`src/rtl/uart_transmitter.sv`:
```
// uart_transmitter: 8N1 serial transmitter with a one-entry holding register for back-to-back frames.
module uart_transmitter #(
  parameter int FREQ      = 24_000_000,
  parameter int BAUD_RATE = 9600
) (
  input  logic       clk,
  input  logic       reset,
  input  logic       start,
  input  logic [7:0] DATA_byte,
  output logic       DATA_serial,
  output logic       ready,
  output logic       busy,
  output logic       done_tick
);
  localparam int CLKS_PER_BIT = FREQ / BAUD_RATE;
  localparam int CW = (CLKS_PER_BIT > 2) ? $clog2(CLKS_PER_BIT) : 1;
  localparam logic [CW-1:0] LAST = CW'(CLKS_PER_BIT - 1);
  typedef enum logic [1:0] {IDLE, START_BIT, DATA_TRANSFER, STOP_BIT} state_t;
  state_t state, state_d;
  logic [CW-1:0] clk_counter, cnt_d;
  logic [2:0] bit_index, idx_d;
  logic [7:0] shift, shift_d, hold, hold_d;
  logic hold_valid, hv_d, ser_d, last, accept;
  assign last   = clk_counter == LAST;
  assign accept = start && !hold_valid;
  always_ff @(posedge clk or posedge reset) begin
    if (reset) begin
      state       <= IDLE;
      clk_counter <= '0;
      bit_index   <= '0;
      shift       <= '0;
      hold        <= '0;
      hold_valid  <= 1'b0;
      DATA_serial <= 1'b1;
    end else begin
      state       <= state_d;
      clk_counter <= cnt_d;
      bit_index   <= idx_d;
      shift       <= shift_d;
      hold        <= hold_d;
      hold_valid  <= hv_d;
      DATA_serial <= ser_d;
    end
  end
  always_comb begin
    state_d = state;
    cnt_d   = last ? '0 : clk_counter + 1'b1;
    idx_d   = bit_index;
    shift_d = shift;
    hold_d  = hold;
    hv_d    = hold_valid;
    case (state)
      IDLE: begin
        cnt_d = '0;
        if (accept) begin
          state_d = START_BIT;
          shift_d = DATA_byte;
        end
      end
      START_BIT: if (last) begin
        idx_d   = '0;
        state_d = DATA_TRANSFER;
      end
      DATA_TRANSFER: if (last) begin
        idx_d   = bit_index + 1'b1;
        state_d = (bit_index == 3'd7) ? STOP_BIT : DATA_TRANSFER;
      end
      STOP_BIT: if (last) begin
        if (hold_valid) begin
          shift_d = hold;
          hv_d    = 1'b0;
          state_d = START_BIT;
        end else if (accept) begin
          shift_d = DATA_byte;
          state_d = START_BIT;
        end else begin
          state_d = IDLE;
        end
      end
      default: begin
        state_d = IDLE;
        cnt_d   = '0;
      end
    endcase
    // A byte arriving on the final stop edge with an empty holder goes straight to the shifter.
    if (state != IDLE && accept && !(state == STOP_BIT && last)) begin
      hold_d = DATA_byte;
      hv_d   = 1'b1;
    end
  end
  always_comb begin
    ser_d     = (state_d == START_BIT) ? 1'b0 : (state_d == DATA_TRANSFER) ? shift_d[idx_d] : 1'b1;
    ready     = !hold_valid;
    busy      = state != IDLE;
    done_tick = state == STOP_BIT && last;
  end
endmodule

```
`config.mk`:
```
export PLATFORM = asap7
export DESIGN_NAME = uart_transmitter
export DESIGN_NICKNAME = d
export VERILOG_FILES = /design/src/rtl/uart_transmitter.sv
export SDC_FILE = /design/constraint.sdc
export NUM_CORES = 1
export LEC_CHECK = 0
export BUFFER_PORTS_ARGS = -buffer_cell BUFx2_ASAP7_75t_R
export CORE_ASPECT_RATIO = 0.7
export CORE_MARGIN = 1
export CORE_UTILIZATION = 55
export CORNER = BC
export DETAILED_ROUTE_END_ITERATION = 8
export GPL_TIMING_DRIVEN = 0
export HOLD_SLACK_MARGIN = 6.0
export PLACE_DENSITY = 0.78
export SYNTH_ARGS = -nofsm -noshare
export SYNTH_HDL_FRONTEND = slang
export SYNTH_SLANG_ARGS = --single-unit
export TNS_END_PERCENT = 10
```
`constraint.sdc`:
```
# times in ps, capacitances in fF
create_clock -name clk -period 255 [get_ports clk]
set_input_delay 25.5 -clock clk [delete_from_list [all_inputs] [get_ports clk]]
set_output_delay 25.5 -clock clk [all_outputs]
set_load 2 [all_outputs]
```
After elaboration in Yosys (flattened, before gate mapping)

Cells that the tools add are included.

Add/sub/neg operators: 2
Reduce and logical (&&, ||, !) cells: 11
Equal/unequal tests: 7
Magnitude comparators: 1
Multiplexer cells: 24

Operators with widths:

| cell                    | number |
|---|---|
| $mux W12                | 2 |
| $mux W8                 | 3 |
| $pmux W8 S2             | 1 |
| $add A12 B1 Y12 const B | 1 |
| $eq A12 B12 Y1 const B  | 1 |
| $mux W1                 | 9 |
| $mux W2                 | 4 |
| $pmux W2 S4             | 1 |
| $eq A2 B2 Y1 const B    | 3 |
| $mux W3                 | 2 |
| $pmux W3 S2             | 1 |
| $reduce_bool A2 Y1      | 3 |
| $eq A2 B1 Y1 const B    | 2 |
| $logic_and A1 B1 Y1     | 4 |
| $lt A3 B4 Y1 const B    | 1 |
| $add A3 B1 Y3 const B   | 1 |
| $bmux W1 S3             | 1 |
| $eq A3 B3 Y1 const B    | 1 |
| $logic_not A1 Y1        | 2 |
| $logic_not A2 Y1        | 1 |
| $reduce_and A2 Y1       | 1 |

Register bits after elaboration: 35
Output and inout port bits: 4
Input bits: 11
Word-level logic and storage cells: 52

Longest topological paths before layout

Gate-level depths: netlist (run 1).

Depth in word-level cells: 10
Depth in mapped cells: 10
Mapped depth without buffers: 8

Worst setup path before layout (run 1)

No wires, ideal clock.

Kind: register -> register
From: register clk_counter[0]
To: register DATA_serial
Setup time: 5.5 ps
Data required time: 249.5 ps
Buffers on the path: 2
Slack: -3.8 ps
Stages on the path, launching flop included: 10
Arrival time: 253.3 ps
Clock period less this slack: 258.8 ps
Cell sequence: DFFASRHQNx1 OR4x1 OR5x1 BUFx6f OR2x6 BUFx12f AO222x2 AO211x2 AO32x1 OA31x2

Cells in the longest elaborated chain, start to end: 7
Elaborated cells between the ends (all ways): 16
Those cells by class: 3 x eq/ne; 13 x mux

Ends and longest elaborated chain:

| item                                       | line | RTL |
|---|---|---|
| start: declaration                         | 20   | `logic [CW-1:0] clk_counter, cnt_d;` |
| start signal: assignment                   | 37   | `clk_counter <= cnt_d;` |
| $eq A12 B12 Y1 *                           | 24   | `assign last = clk_counter == LAST;` |
| $mux W8 (tied with other cells)            | 68   | `STOP_BIT: if (last) begin` |
| $pmux W8 S2 or $pmux W3 S2 (tied branches) | 52   | `case (state)` |
| $bmux W1 S3                                | 92   | `ser_d = (state_d == START_BIT) ? 1'b0 : (state_d == DATA_TRANSFER) ? shift_d[idx_d] : 1'b1;` |
| $mux W1 (not written as such)              | 92   |  |
| $mux W1                                    | 92   |  |
| $mux W1 *                                  | 92   |  |
| net ser_d                                  | 23   | `logic hold_valid, hv_d, ser_d, last, accept;` |
| end signal: assignment                     | 42   | `DATA_serial <= ser_d;` |
| end: declaration                           | 10   | `output logic DATA_serial,` |

Mark *: on every way through the listed nets, which the timed path passes. The rest lies on a longest branch. The select of a mux whose other input is x is not followed.
A chain may end at the register's enable or synchronous reset.

Worst setup path after layout (run 1)

Ends and elaborated chain as after synthesis.

==> reports/qor.yml, run 1 <==
status:
  status: "complete, but fails checks"
  violations: "negative setup slack"
grt:
  grt_pass1_vias: 2207
  track_usage: 0.08400
  grt_max_degree: 36
  grt_pass1_wl_um: 1052
  grt.overflow.total: 0
sta:
  hold_viol_final: 0
  rsz0062_at_grt: "yes"
  drv_slew: 0
  worst_pin_slew_ps: 224.0
  fmax_mhz: 3713
  period_share: 1.056
  timing.hold.ws_ps: 13.60
  finalSetupViolations: 3
  final.min_clock_period_ps: 269.3
  worst_slack_ps: -14.32
  slew_headroom: 0.3001
  skew_ps: 3.393
floorplanning:
  io_pins: 15
  die_width_um: 11.37
  rows: 23
  die-area_um2: 97.24
  die_h_um: 8.556
  start_util: 0.5854
  coreArea_um2: 57.68
power_and_ir_drop:
  p_leak_uw: 0.02366
  combPwrFrac: 0.323
  ir_worst_vdd_v: 0.003761
  powerDensity_nw_per_um2: 12100
  p_sw_frac: 0.3755
  power.switching_uw: 180.3
  p_int_uw: 299.8
  clkPwrFrac: 0.225
  power_frac_seq: 0.452
final_layout:
  fin_area_um2: 39.67
  final.fill_count: 299
  area_delta_synth_final_pct: 17.49
  layout-drive-gt1-share: 0.3841
  nets: 325
  insertedDiodeCount: 0
  layout_commonest_cell: "BUFx2"
  mostFrequentLayoutCells: "BUFx2 (37), DFFASRHQNx1 (35), TIEHIx1 (35), NAND2x1 (29), INVx1 (23)"
  final_cells: 361
flow_run:
  maxCapViolations: 0
placement:
  pre_cts_ws_ps: -14.82
  numPortBuffers: 13
  globalplace.congestion: 0.5804
  dpl.cell_count: 335
  dpl_cell_area_um2: 37.54
  hpwl_um: 469.9
clocking:
  cts_tree: "built"
  cts_buffers: 5
  clock-sinks: 35
  clock_latency_ps: 39
  htree_levels: 2
  path_clk_slew_ps: 25
  root_buffer: "BUFx2"
  clockBufferDepth: 2
critical_path:
  cp_max_fo: 10
  endpoint_kind: "register"
  r2r_start: "clk_counter[0]$_DFF_PP0_"
  reg2reg_slack_ps: -14
  r2r-end: "DATA_serial$_DFF_PP1_"
  crit_type: "register to register"
  critical_path.startpoint_type: "register"
  required_ps: 281
  arrival_ps: 295
  r2r_cells: 9
detailed_routing:
  wirelength_um: 647
  viasPerCell: 6.994
  drtIter0Drc: 100
  vias: 2525
  routedWlPerCell_um: 1.792
  drt-pass1-iter-count: 3
  ant_nets: 0
  post-route-drc-count: 0
logic_synthesis:
  yosys-top-cells-area: "DFFASRHQNx1 (39%), NAND2x1 (7.5%), AND2x2 (4.7%), OA211x2 (4.1%), OA21x2 (3.6%)"
  synth_comb_area_leader: "simple AND/OR/NAND/NOR gates"
  post_synth_inst_count: 242
  ys_dominant_reg_cell: "DFFASRHQNx1"
  syn_area_per_cell_um2: 0.1395
  yosys.area_share.simple: 0.2729
  synth_top_area_frac: 0.3929
  synth_adder_area_share: 0
  synth-compound-area-share: 0.2427
  synth_seq_area_share: 0.3929
  yosysTopAreaCell: "DFFASRHQNx1"
  ys_async_sr_fraction: 1.000
  syn_area_um2: 33.77
  yosys_warnings: 1
  synth.distinct_cells: 35
  ys_ff_latch: 35
  synth_xor_area_frac: 0.01425
min_path:
  whs_path_depth: 3
  whs_endpoint: "hold[0]$_DFFE_PP0P_"
  hold_start: "DATA_byte[0]"
  holdCritPathClass: "input pin to register"
==> routing by layer <==
metal  routed length (µm)  vias to the layer above  track usage
M4                     76                       16      0.02503
M3                    299                      176       0.1468
M6                      0                        0            0
M7                      0                        -            0
M2                    258                     1377       0.2262
M5                     12                        2      0.01693
M1                      -                      954            -
==> power groups by stage <==
stage	clock (µW)	combinational [µW]	sequential, µW
final	108	155	217
after global routing	114	162	218
after CTS	110	141	217
after detailed placement	0	135	222
after global placement	0	134	222
after floorplan	0	120	218
==> final cells by class <==
class	instances	area, µm²	share of cell area
Timing Repair Buffer	32	2.493	0.06284
Buffer	14	1.429	0.03602
Sequential cell	35	13.27	0.3344
Tie cell	35	1.531	0.03859
Multi-Input combinational cell	166	17.89	0.4509
Tap cell	46	1.341	0.03381
Inverter	25	1.137	0.02867
Clock buffer	6	0.4374	0.01103
Clock inverter	2	0.1458	0.003675
==> sequential cells by signal, indices dropped and copies added (netlist names) <==
register     flops
bit_index        3
state            2
hold             8
hold_valid       1
shift            8
clk_counter     12
DATA_serial      1
==> worst max-delay path, stage by stage (launching register included) <==
cell and delay (ps):
DFFASRHQNx1 55, OR4x1 29, OR5x1 34, BUFx6f 17, BUFx6f 17, OR5x1 29, AND3x1 17, AOI22x1 12
AO32x1 21, OA31x2 21
==> timing repair <==
action                                  4_1_cts  5_1_grt
hold buffers                                  8        0
pin swaps                                     3        9
setup buffers                                 3        8
hold endpoints to repair                     10        0
endpoints found under the setup margin       11       11
resized for setup                             0        4
==> stage by stage <==
step / total power [µW] / setup TNS (ps) / utilization
floorplan: 337.8 / 0 / -
global placement: 355.6 / -133.6 / 0.6509
detailed placement: 357.2 / -137.9 / 0.6509
CTS: 467.3 / -26.39 / 0.6744
global route: 494.2 / -52.93 / 0.6878
finish: 480.0 / -36.07 / 0.6878
==> cells by family (layout without fill, tap and decap cells) <==
logic type             count (synthesis)  after routing
AND/OR/NAND/NOR                       99             99
AO/OA/AOI/OAI                         64             64
buffers and inverters                 40             79
flip-flops                            35             35
XOR/XNOR                               3              3
other                                  1             35
==> worst max-delay path by stage <==
stage | from | to | slack (ps) | depth (start not counted)
floorplan | clk_counter[0]$_DFF_PP0_ | DATA_serial$_DFF_PP1_ | 0.7 | 9
global placement | clk_counter[0]$_DFF_PP0_ | hold[5]$_DFFE_PP0P_ | -15 | 9
detailed placement | clk_counter[0]$_DFF_PP0_ | hold[5]$_DFFE_PP0P_ | -15 | 9
CTS | clk_counter[0]$_DFF_PP0_ | DATA_serial$_DFF_PP1_ | -16 | 9
global route | clk_counter[0]$_DFF_PP0_ | DATA_serial$_DFF_PP1_ | -20 | 9
finish | clk_counter[0]$_DFF_PP0_ | DATA_serial$_DFF_PP1_ | -14 | 9
==> cells in the mapped netlist, types with 2 or more instances <==
cell         count
AND4x1           5
NAND2x1         29
DFFASRHQNx1     35
AND2x2          18
NOR2x1           8
AO32x1           2
OR4x1            5
AND3x1           8
NAND3x1          3
OA21x2          12
AO21x1           7
BUFx6f           2
INVx1           23
AOI211x1         3
AO211x2          3
AOI22x1          6
OR5x1            3
BUFx2           12
AO222x2          4
OA211x2         12
AOI21x1          2
OR2x2            8
XOR2x2           3
OAI21x1          9
OR3x1           10
(Power assumes the default switching activity.)
==> inputs of run 2 (changes only) <==
--- a/config.mk
+++ b/config.mk
@@ -6,14 +6,16 @@
 export NUM_CORES = 1
 export LEC_CHECK = 0
 export BUFFER_PORTS_ARGS = -buffer_cell BUFx2_ASAP7_75t_R
+export CELL_PAD_IN_SITES_DETAIL_PLACEMENT = 1
+export CELL_PAD_IN_SITES_GLOBAL_PLACEMENT = 2
 export CORE_ASPECT_RATIO = 0.7
 export CORE_MARGIN = 1
-export CORE_UTILIZATION = 55
+export CORE_UTILIZATION = 38
 export CORNER = BC
 export DETAILED_ROUTE_END_ITERATION = 8
 export GPL_TIMING_DRIVEN = 0
 export HOLD_SLACK_MARGIN = 6.0
-export PLACE_DENSITY = 0.78
+export PLACE_DENSITY_LB_ADDON = 0.1
 export SYNTH_ARGS = -nofsm -noshare
 export SYNTH_HDL_FRONTEND = slang
 export SYNTH_SLANG_ARGS = --single-unit
==> run 2 against run 1 <==
Net effect:
- critical path depth down 1
- sequential cell count unchanged
- via count down 1.8%
- final cell count up 2.8%
- critical endpoint is now clk_counter[11]$_DFF_PP0_
- largest cell class unchanged
- core utilization down 22 points
- sequential share of layout area down 0.38 points
- non-clock buffer count unchanged
- the run still ends with negative setup slack unresolved
- clock-buffer cell count unchanged
- global-route usage down 1.0 points
==> reports/qor.yml, run 2 (same netlist as run 1, synthesis figures left out) <==
status:
  status: "complete, but fails checks"
  violations: "negative setup slack"
grt:
  grt_pass1_wl_um: 1198
  grt.overflow.total: 0
  track_usage: 0.07354
  grt_pass1_vias: 2292
  grt_max_degree: 36
clocking:
  clock-sinks: 35
  cts_tree: "built"
  path_clk_slew_ps: 18
  clock_latency_ps: 42
  clockBufferDepth: 2
  cts_buffers: 5
  htree_levels: 2
  root_buffer: "BUFx4"
floorplanning:
  start_util: 0.3977
  die-area_um2: 131.1
  io_pins: 15
  die_h_um: 9.886
  die_width_um: 13.27
  rows: 28
  coreArea_um2: 84.91
sta:
  rsz0062_at_grt: "yes"
  worst_slack_ps: -10.79
  timing.hold.ws_ps: 10.78
  slew_headroom: 0.3064
  period_share: 1.042
  finalSetupViolations: 3
  skew_ps: 2.695
  hold_viol_final: 0
  drv_slew: 0
  final.min_clock_period_ps: 265.8
  worst_pin_slew_ps: 222.0
  fmax_mhz: 3762
min_path:
  whs_endpoint: "hold[0]$_DFFE_PP0P_"
  hold_start: "DATA_byte[0]"
  holdCritPathClass: "input pin to register"
  whs_path_depth: 3
detailed_routing:
  drt-pass1-iter-count: 4
  drtIter0Drc: 37
  post-route-drc-count: 0
  ant_nets: 0
  viasPerCell: 6.685
  wirelength_um: 742
  vias: 2480
  routedWlPerCell_um: 2.000
final_layout:
  area_delta_synth_final_pct: 18.83
  regMostFlops: "clk_counter"
  layout-drive-gt1-share: 0.3873
  mostFrequentLayoutCells: "DFFASRHQNx1 (35), TIEHIx1 (35), BUFx2 (32), NAND2x1 (29), INVx1 (23)"
  fin_area_um2: 40.12
  insertedDiodeCount: 0
  nets: 325
  reg_top3: "clk_counter (12), hold (8), shift (8)"
  largest_reg_flops: 12
critical_path:
  r2r_cells: 8
  crit_type: "register to register"
  cp_max_fo: 4
  critical_path.startpoint_type: "register"
  arrival_ps: 296
  r2r-end: "clk_counter[11]$_DFF_PP0_"
  r2r_start: "clk_counter[1]$_DFF_PP0_"
  required_ps: 286
  endpoint_kind: "register"
  reg2reg_slack_ps: -11
power_and_ir_drop:
  powerDensity_nw_per_um2: 12850
  p_leak_uw: 0.02369
  ir_worst_vdd_v: 0.003647
flow_run:
  maxCapViolations: 0
placement:
  numPortBuffers: 13
  dpl_cell_area_um2: 37.84
  globalplace.congestion: 0.5649
  hpwl_um: 539.9
run 2: layout make-up:
cell class,instances,area (µm²)
Buffer,14,1.429
Clock buffer,6,0.5832
Clock inverter,2,0.1458
Fill cell,593,44.79
Inverter,25,1.137
Multi-Input combinational cell,166,17.90
Sequential cell,35,13.27
Tap cell,56,1.633
Tie cell,35,1.531
Timing Repair Buffer,32,2.493
run 2: critical path: stages, from the launching register on:
cell         delay, ps
DFFASRHQNx1         49
BUFx3               18
OR4x1               33
OR3x1               31
OR3x1               31
OR3x1               28
OR2x2               21
XOR2x2              24
AND3x1              17
run 2: how the worst max path moves through the flow:
stage,start,to,cells after the start
after global routing,clk_counter[1]$_DFF_PP0_,clk_counter[11]$_DFF_PP0_,8
after detailed placement,clk_counter[0]$_DFF_PP0_,hold[4]$_DFFE_PP0P_,9
after global placement,clk_counter[0]$_DFF_PP0_,hold[3]$_DFFE_PP0P_,9
after CTS,clk_counter[0]$_DFF_PP0_,DATA_serial$_DFF_PP1_,9
after floorplan,clk_counter[0]$_DFF_PP0_,DATA_serial$_DFF_PP1_,9
final,clk_counter[1]$_DFF_PP0_,clk_counter[11]$_DFF_PP0_,8
run 2: timing repair:
action	CTS	global route
setup buffers	4	7
endpoints found under the setup margin	11	5
endpoints found under the hold margin	10	0
resized for setup	1	4
pin swaps	0	1
hold buffers	8	0
run 2: power breakdown:
group,switching [µW],internal [µW],total (µW)
clock,75.1,56.1,131
sequential,29.2,186,215
combinational,82.5,87.2,170
total,187,329,516
run 2: layer usage:
metal / vias to the layer above / track usage / wire length [µm]
M6: 0 / 0 / 0
M7: - / 0 / 0
M1: 954 / - / -
M2: 1409 / 0.1988 / 372
M3: 98 / 0.1211 / 311
M4: 19 / 0.02103 / 39
M5: 0 / 0.02113 / 19
run 2: stage by stage:
step | TNS [ps] | std cells | worst slack (ps) | total power [µW] | util
3_3_place_gp | -192.4 | 345 | -20.94 | 359.2 | 0.4456
3_5_place_dp | -176.2 | 345 | -19.38 | 359.6 | 0.4456
6_report | -29.24 | 371 | -10.79 | 515.8 | 0.4725
2_1_floorplan | 0 | 276 | 0.6980 | 337.8 | -
5_1_grt | -53.10 | 371 | -19.19 | 534.6 | 0.4725
4_1_cts | -27.11 | 364 | -16.32 | 509.6 | 0.4645
==> inputs of run 3 (changes only) <==
--- a/config.mk
+++ b/config.mk
@@ -8,7 +8,6 @@
 export BUFFER_PORTS_ARGS = -buffer_cell BUFx2_ASAP7_75t_R
 export CELL_PAD_IN_SITES_DETAIL_PLACEMENT = 1
 export CELL_PAD_IN_SITES_GLOBAL_PLACEMENT = 2
-export CORE_ASPECT_RATIO = 0.7
 export CORE_MARGIN = 1
 export CORE_UTILIZATION = 38
 export CORNER = BC
@@ -19,4 +18,3 @@
 export SYNTH_ARGS = -nofsm -noshare
 export SYNTH_HDL_FRONTEND = slang
 export SYNTH_SLANG_ARGS = --single-unit
-export TNS_END_PERCENT = 10
==> run 3 against run 2 <==
Net effect:
- the flow still finishes with violations (negative setup slack)
- core utilization is 0.45 points higher
- sequential cell count stayed put
- clock-buffer cell count is 1 higher
- worst setup slack better by 0.26 ps
- non-clock buffer count is 5 higher
- critical path depth is 1 higher
- via count is 1.6% higher
- worst hold slack better by 2.5 ps
- combinational power hardly changed
- largest cell class unchanged
- highest routed layer unchanged
==> reports/qor.yml, run 3 (same netlist as run 1, synthesis figures left out) <==
sta:
  finalSetupViolations: 1
  fmax_mhz: 3766
  drv_slew: 0
  timing.setup.tns_ps: -10.54
  hold_viol_final: 0
  period_share: 1.041
  worst_pin_slew_ps: 227.4
  skew_ps: 4.352
  final.min_clock_period_ps: 265.5
  worst_slack_ps: -10.54
  rsz0062_at_grt: "yes"
  slew_headroom: 0.2893
clocking:
  clock_latency_ps: 40
  clockBufferDepth: 2
  root_buffer: "BUFx2"
  clock-sinks: 35
  htree_levels: 2
  path_clk_slew_ps: 26
  cts_buffers: 5
  cts_tree: "built"
floorplanning:
  die-area_um2: 130.6
  rows: 34
  die_width_um: 11.43
  coreArea_um2: 86.26
  start_util: 0.3915
  die_h_um: 11.43
  io_pins: 15
placement:
  hpwl_um: 525.2
  numPortBuffers: 13
  dpl.cell_count: 357
  globalplace.congestion: 0.5539
critical_path:
  arrival_ps: 294
  critical_path.startpoint_type: "register"
  r2r_start: "clk_counter[1]$_DFF_PP0_"
  cp_max_fo: 10
  required_ps: 284
  endpoint_kind: "register"
  crit_type: "register to register"
  crit_path_start: "clk_counter[1]$_DFF_PP0_"
final_layout:
  mostFrequentLayoutCells: "BUFx2 (36), DFFASRHQNx1 (35), TIEHIx1 (35), NAND2x1 (29), INVx1 (23)"
  area_delta_synth_final_pct: 21.85
  final_cells: 388
  utilization: 0.4770
  final.fill_count: 596
  regMostFlops: "clk_counter"
  layout_commonest_cell: "BUFx2"
  nets: 330
  largest_reg_flops: 12
  insertedDiodeCount: 0
  reg_top3: "clk_counter (12), hold (8), shift (8)"
  layout-drive-gt1-share: 0.3969
grt:
  grt.overflow.total: 0
  grt_pass1_wl_um: 1204
  track_usage: 0.07091
  grt_max_degree: 36
  grt_pass1_vias: 2340
status:
  violations: "negative setup slack"
  status: "complete, but fails checks"
detailed_routing:
  drt-pass1-iter-count: 3
  post-route-drc-count: 0
  wirelength_um: 753
  ant_nets: 0
  routedWlPerCell_um: 1.941
  drtIter0Drc: 81
  vias: 2519
  viasPerCell: 6.492
min_path:
  hold_start: "DATA_byte[0]"
  holdCritPathClass: "input pin to register"
power_and_ir_drop:
  p_leak_uw: 0.02494
  ir_worst_vdd_v: 0.002830
  powerDensity_nw_per_um2: 12870
flow_run:
  maxCapViolations: 0
run 3: cell count changes in the layout (fill, tap and decap cells not counted), sizes merged:
cell | previous run | this run
BUF | 52 | 58
INV | 27 | 26
run 3: what timing repair did:
action	4_1_cts	5_1_grt
setup buffers	14	2
endpoints found under the setup margin	11	3
gates resized for setup	4	0
hold buffers	8	0
pin swaps	11	5
endpoints found under the hold margin	10	0
run 3: final timing paths:
check | cells after the start | end | slack (ps)
max | 9 | DATA_serial$_DFF_PP1_ | -11
max reg2reg | 9 | DATA_serial$_DFF_PP1_ | -11
min in group asynchronous | 2 | hold[7]$_DFFE_PP0P_ | 41
min reg2reg | 2 | hold[4]$_DFFE_PP0P_ | 48
max in group asynchronous | 2 | DATA_serial$_DFF_PP1_ | 135
min | 3 | hold[0]$_DFFE_PP0P_ | 13
run 3: area by class of cell:
| class | count | area (µm²) | share of cell area |
|---|---|---|---|
| Timing Repair Buffer | 37 | 2.989 | 0.07264 |
| Inverter | 25 | 1.137 | 0.02764 |
| Multi-Input combinational cell | 166 | 17.90 | 0.4352 |
| Clock buffer | 7 | 0.7727 | 0.01878 |
| Tap cell | 68 | 1.983 | 0.04819 |
| Clock inverter | 1 | 0.07290 | 0.001772 |
| Buffer | 14 | 1.487 | 0.03614 |
| Tie cell | 35 | 1.531 | 0.03721 |
| Sequential cell | 35 | 13.27 | 0.3225 |
run 3: layer usage:
metal,part of all wire,GRT usage,routed length (µm)
M3,0.50,0.1386,373
M6,0,0,0
M5,0.021,0.01741,16
M4,0.040,0.01593,30
M7,0,0,0
M2,0.44,0.1743,333
run 3: critical path, cell delays in order (launching register included):
cell and delay, ps:
DFFASRHQNx1 54, OR4x1 29, OR5x1 33, BUFx6f 18, BUFx12f 15, OR4x1 25
AO21x1 21, AOI22x1 11, AO32x1 22, OA31x2 21
run 3: report_power, final:
part | internal, µW | total (µW) | leakage (µW) | switching [µW]
sequential | 185 | 210 | 0.00384 | 25.2
combinational | 84.7 | 170 | 0.0205 | 85.4
clock | 72.7 | 149 | 0.000647 | 76.5
run 3: stage by stage:
step	hold slack [ps]	setup WS, ps	instance area [µm²]	total power (µW)
floorplan	27.73	0.6980	35.25	337.8
global placement	45.54	-21.05	38.19	358.4
detailed placement	45.55	-22.42	38.19	359.6
CTS	12.70	-9.691	40.97	529.8
global route	10.94	-16.14	41.14	546.4
finish	13.25	-10.54	41.14	529.4
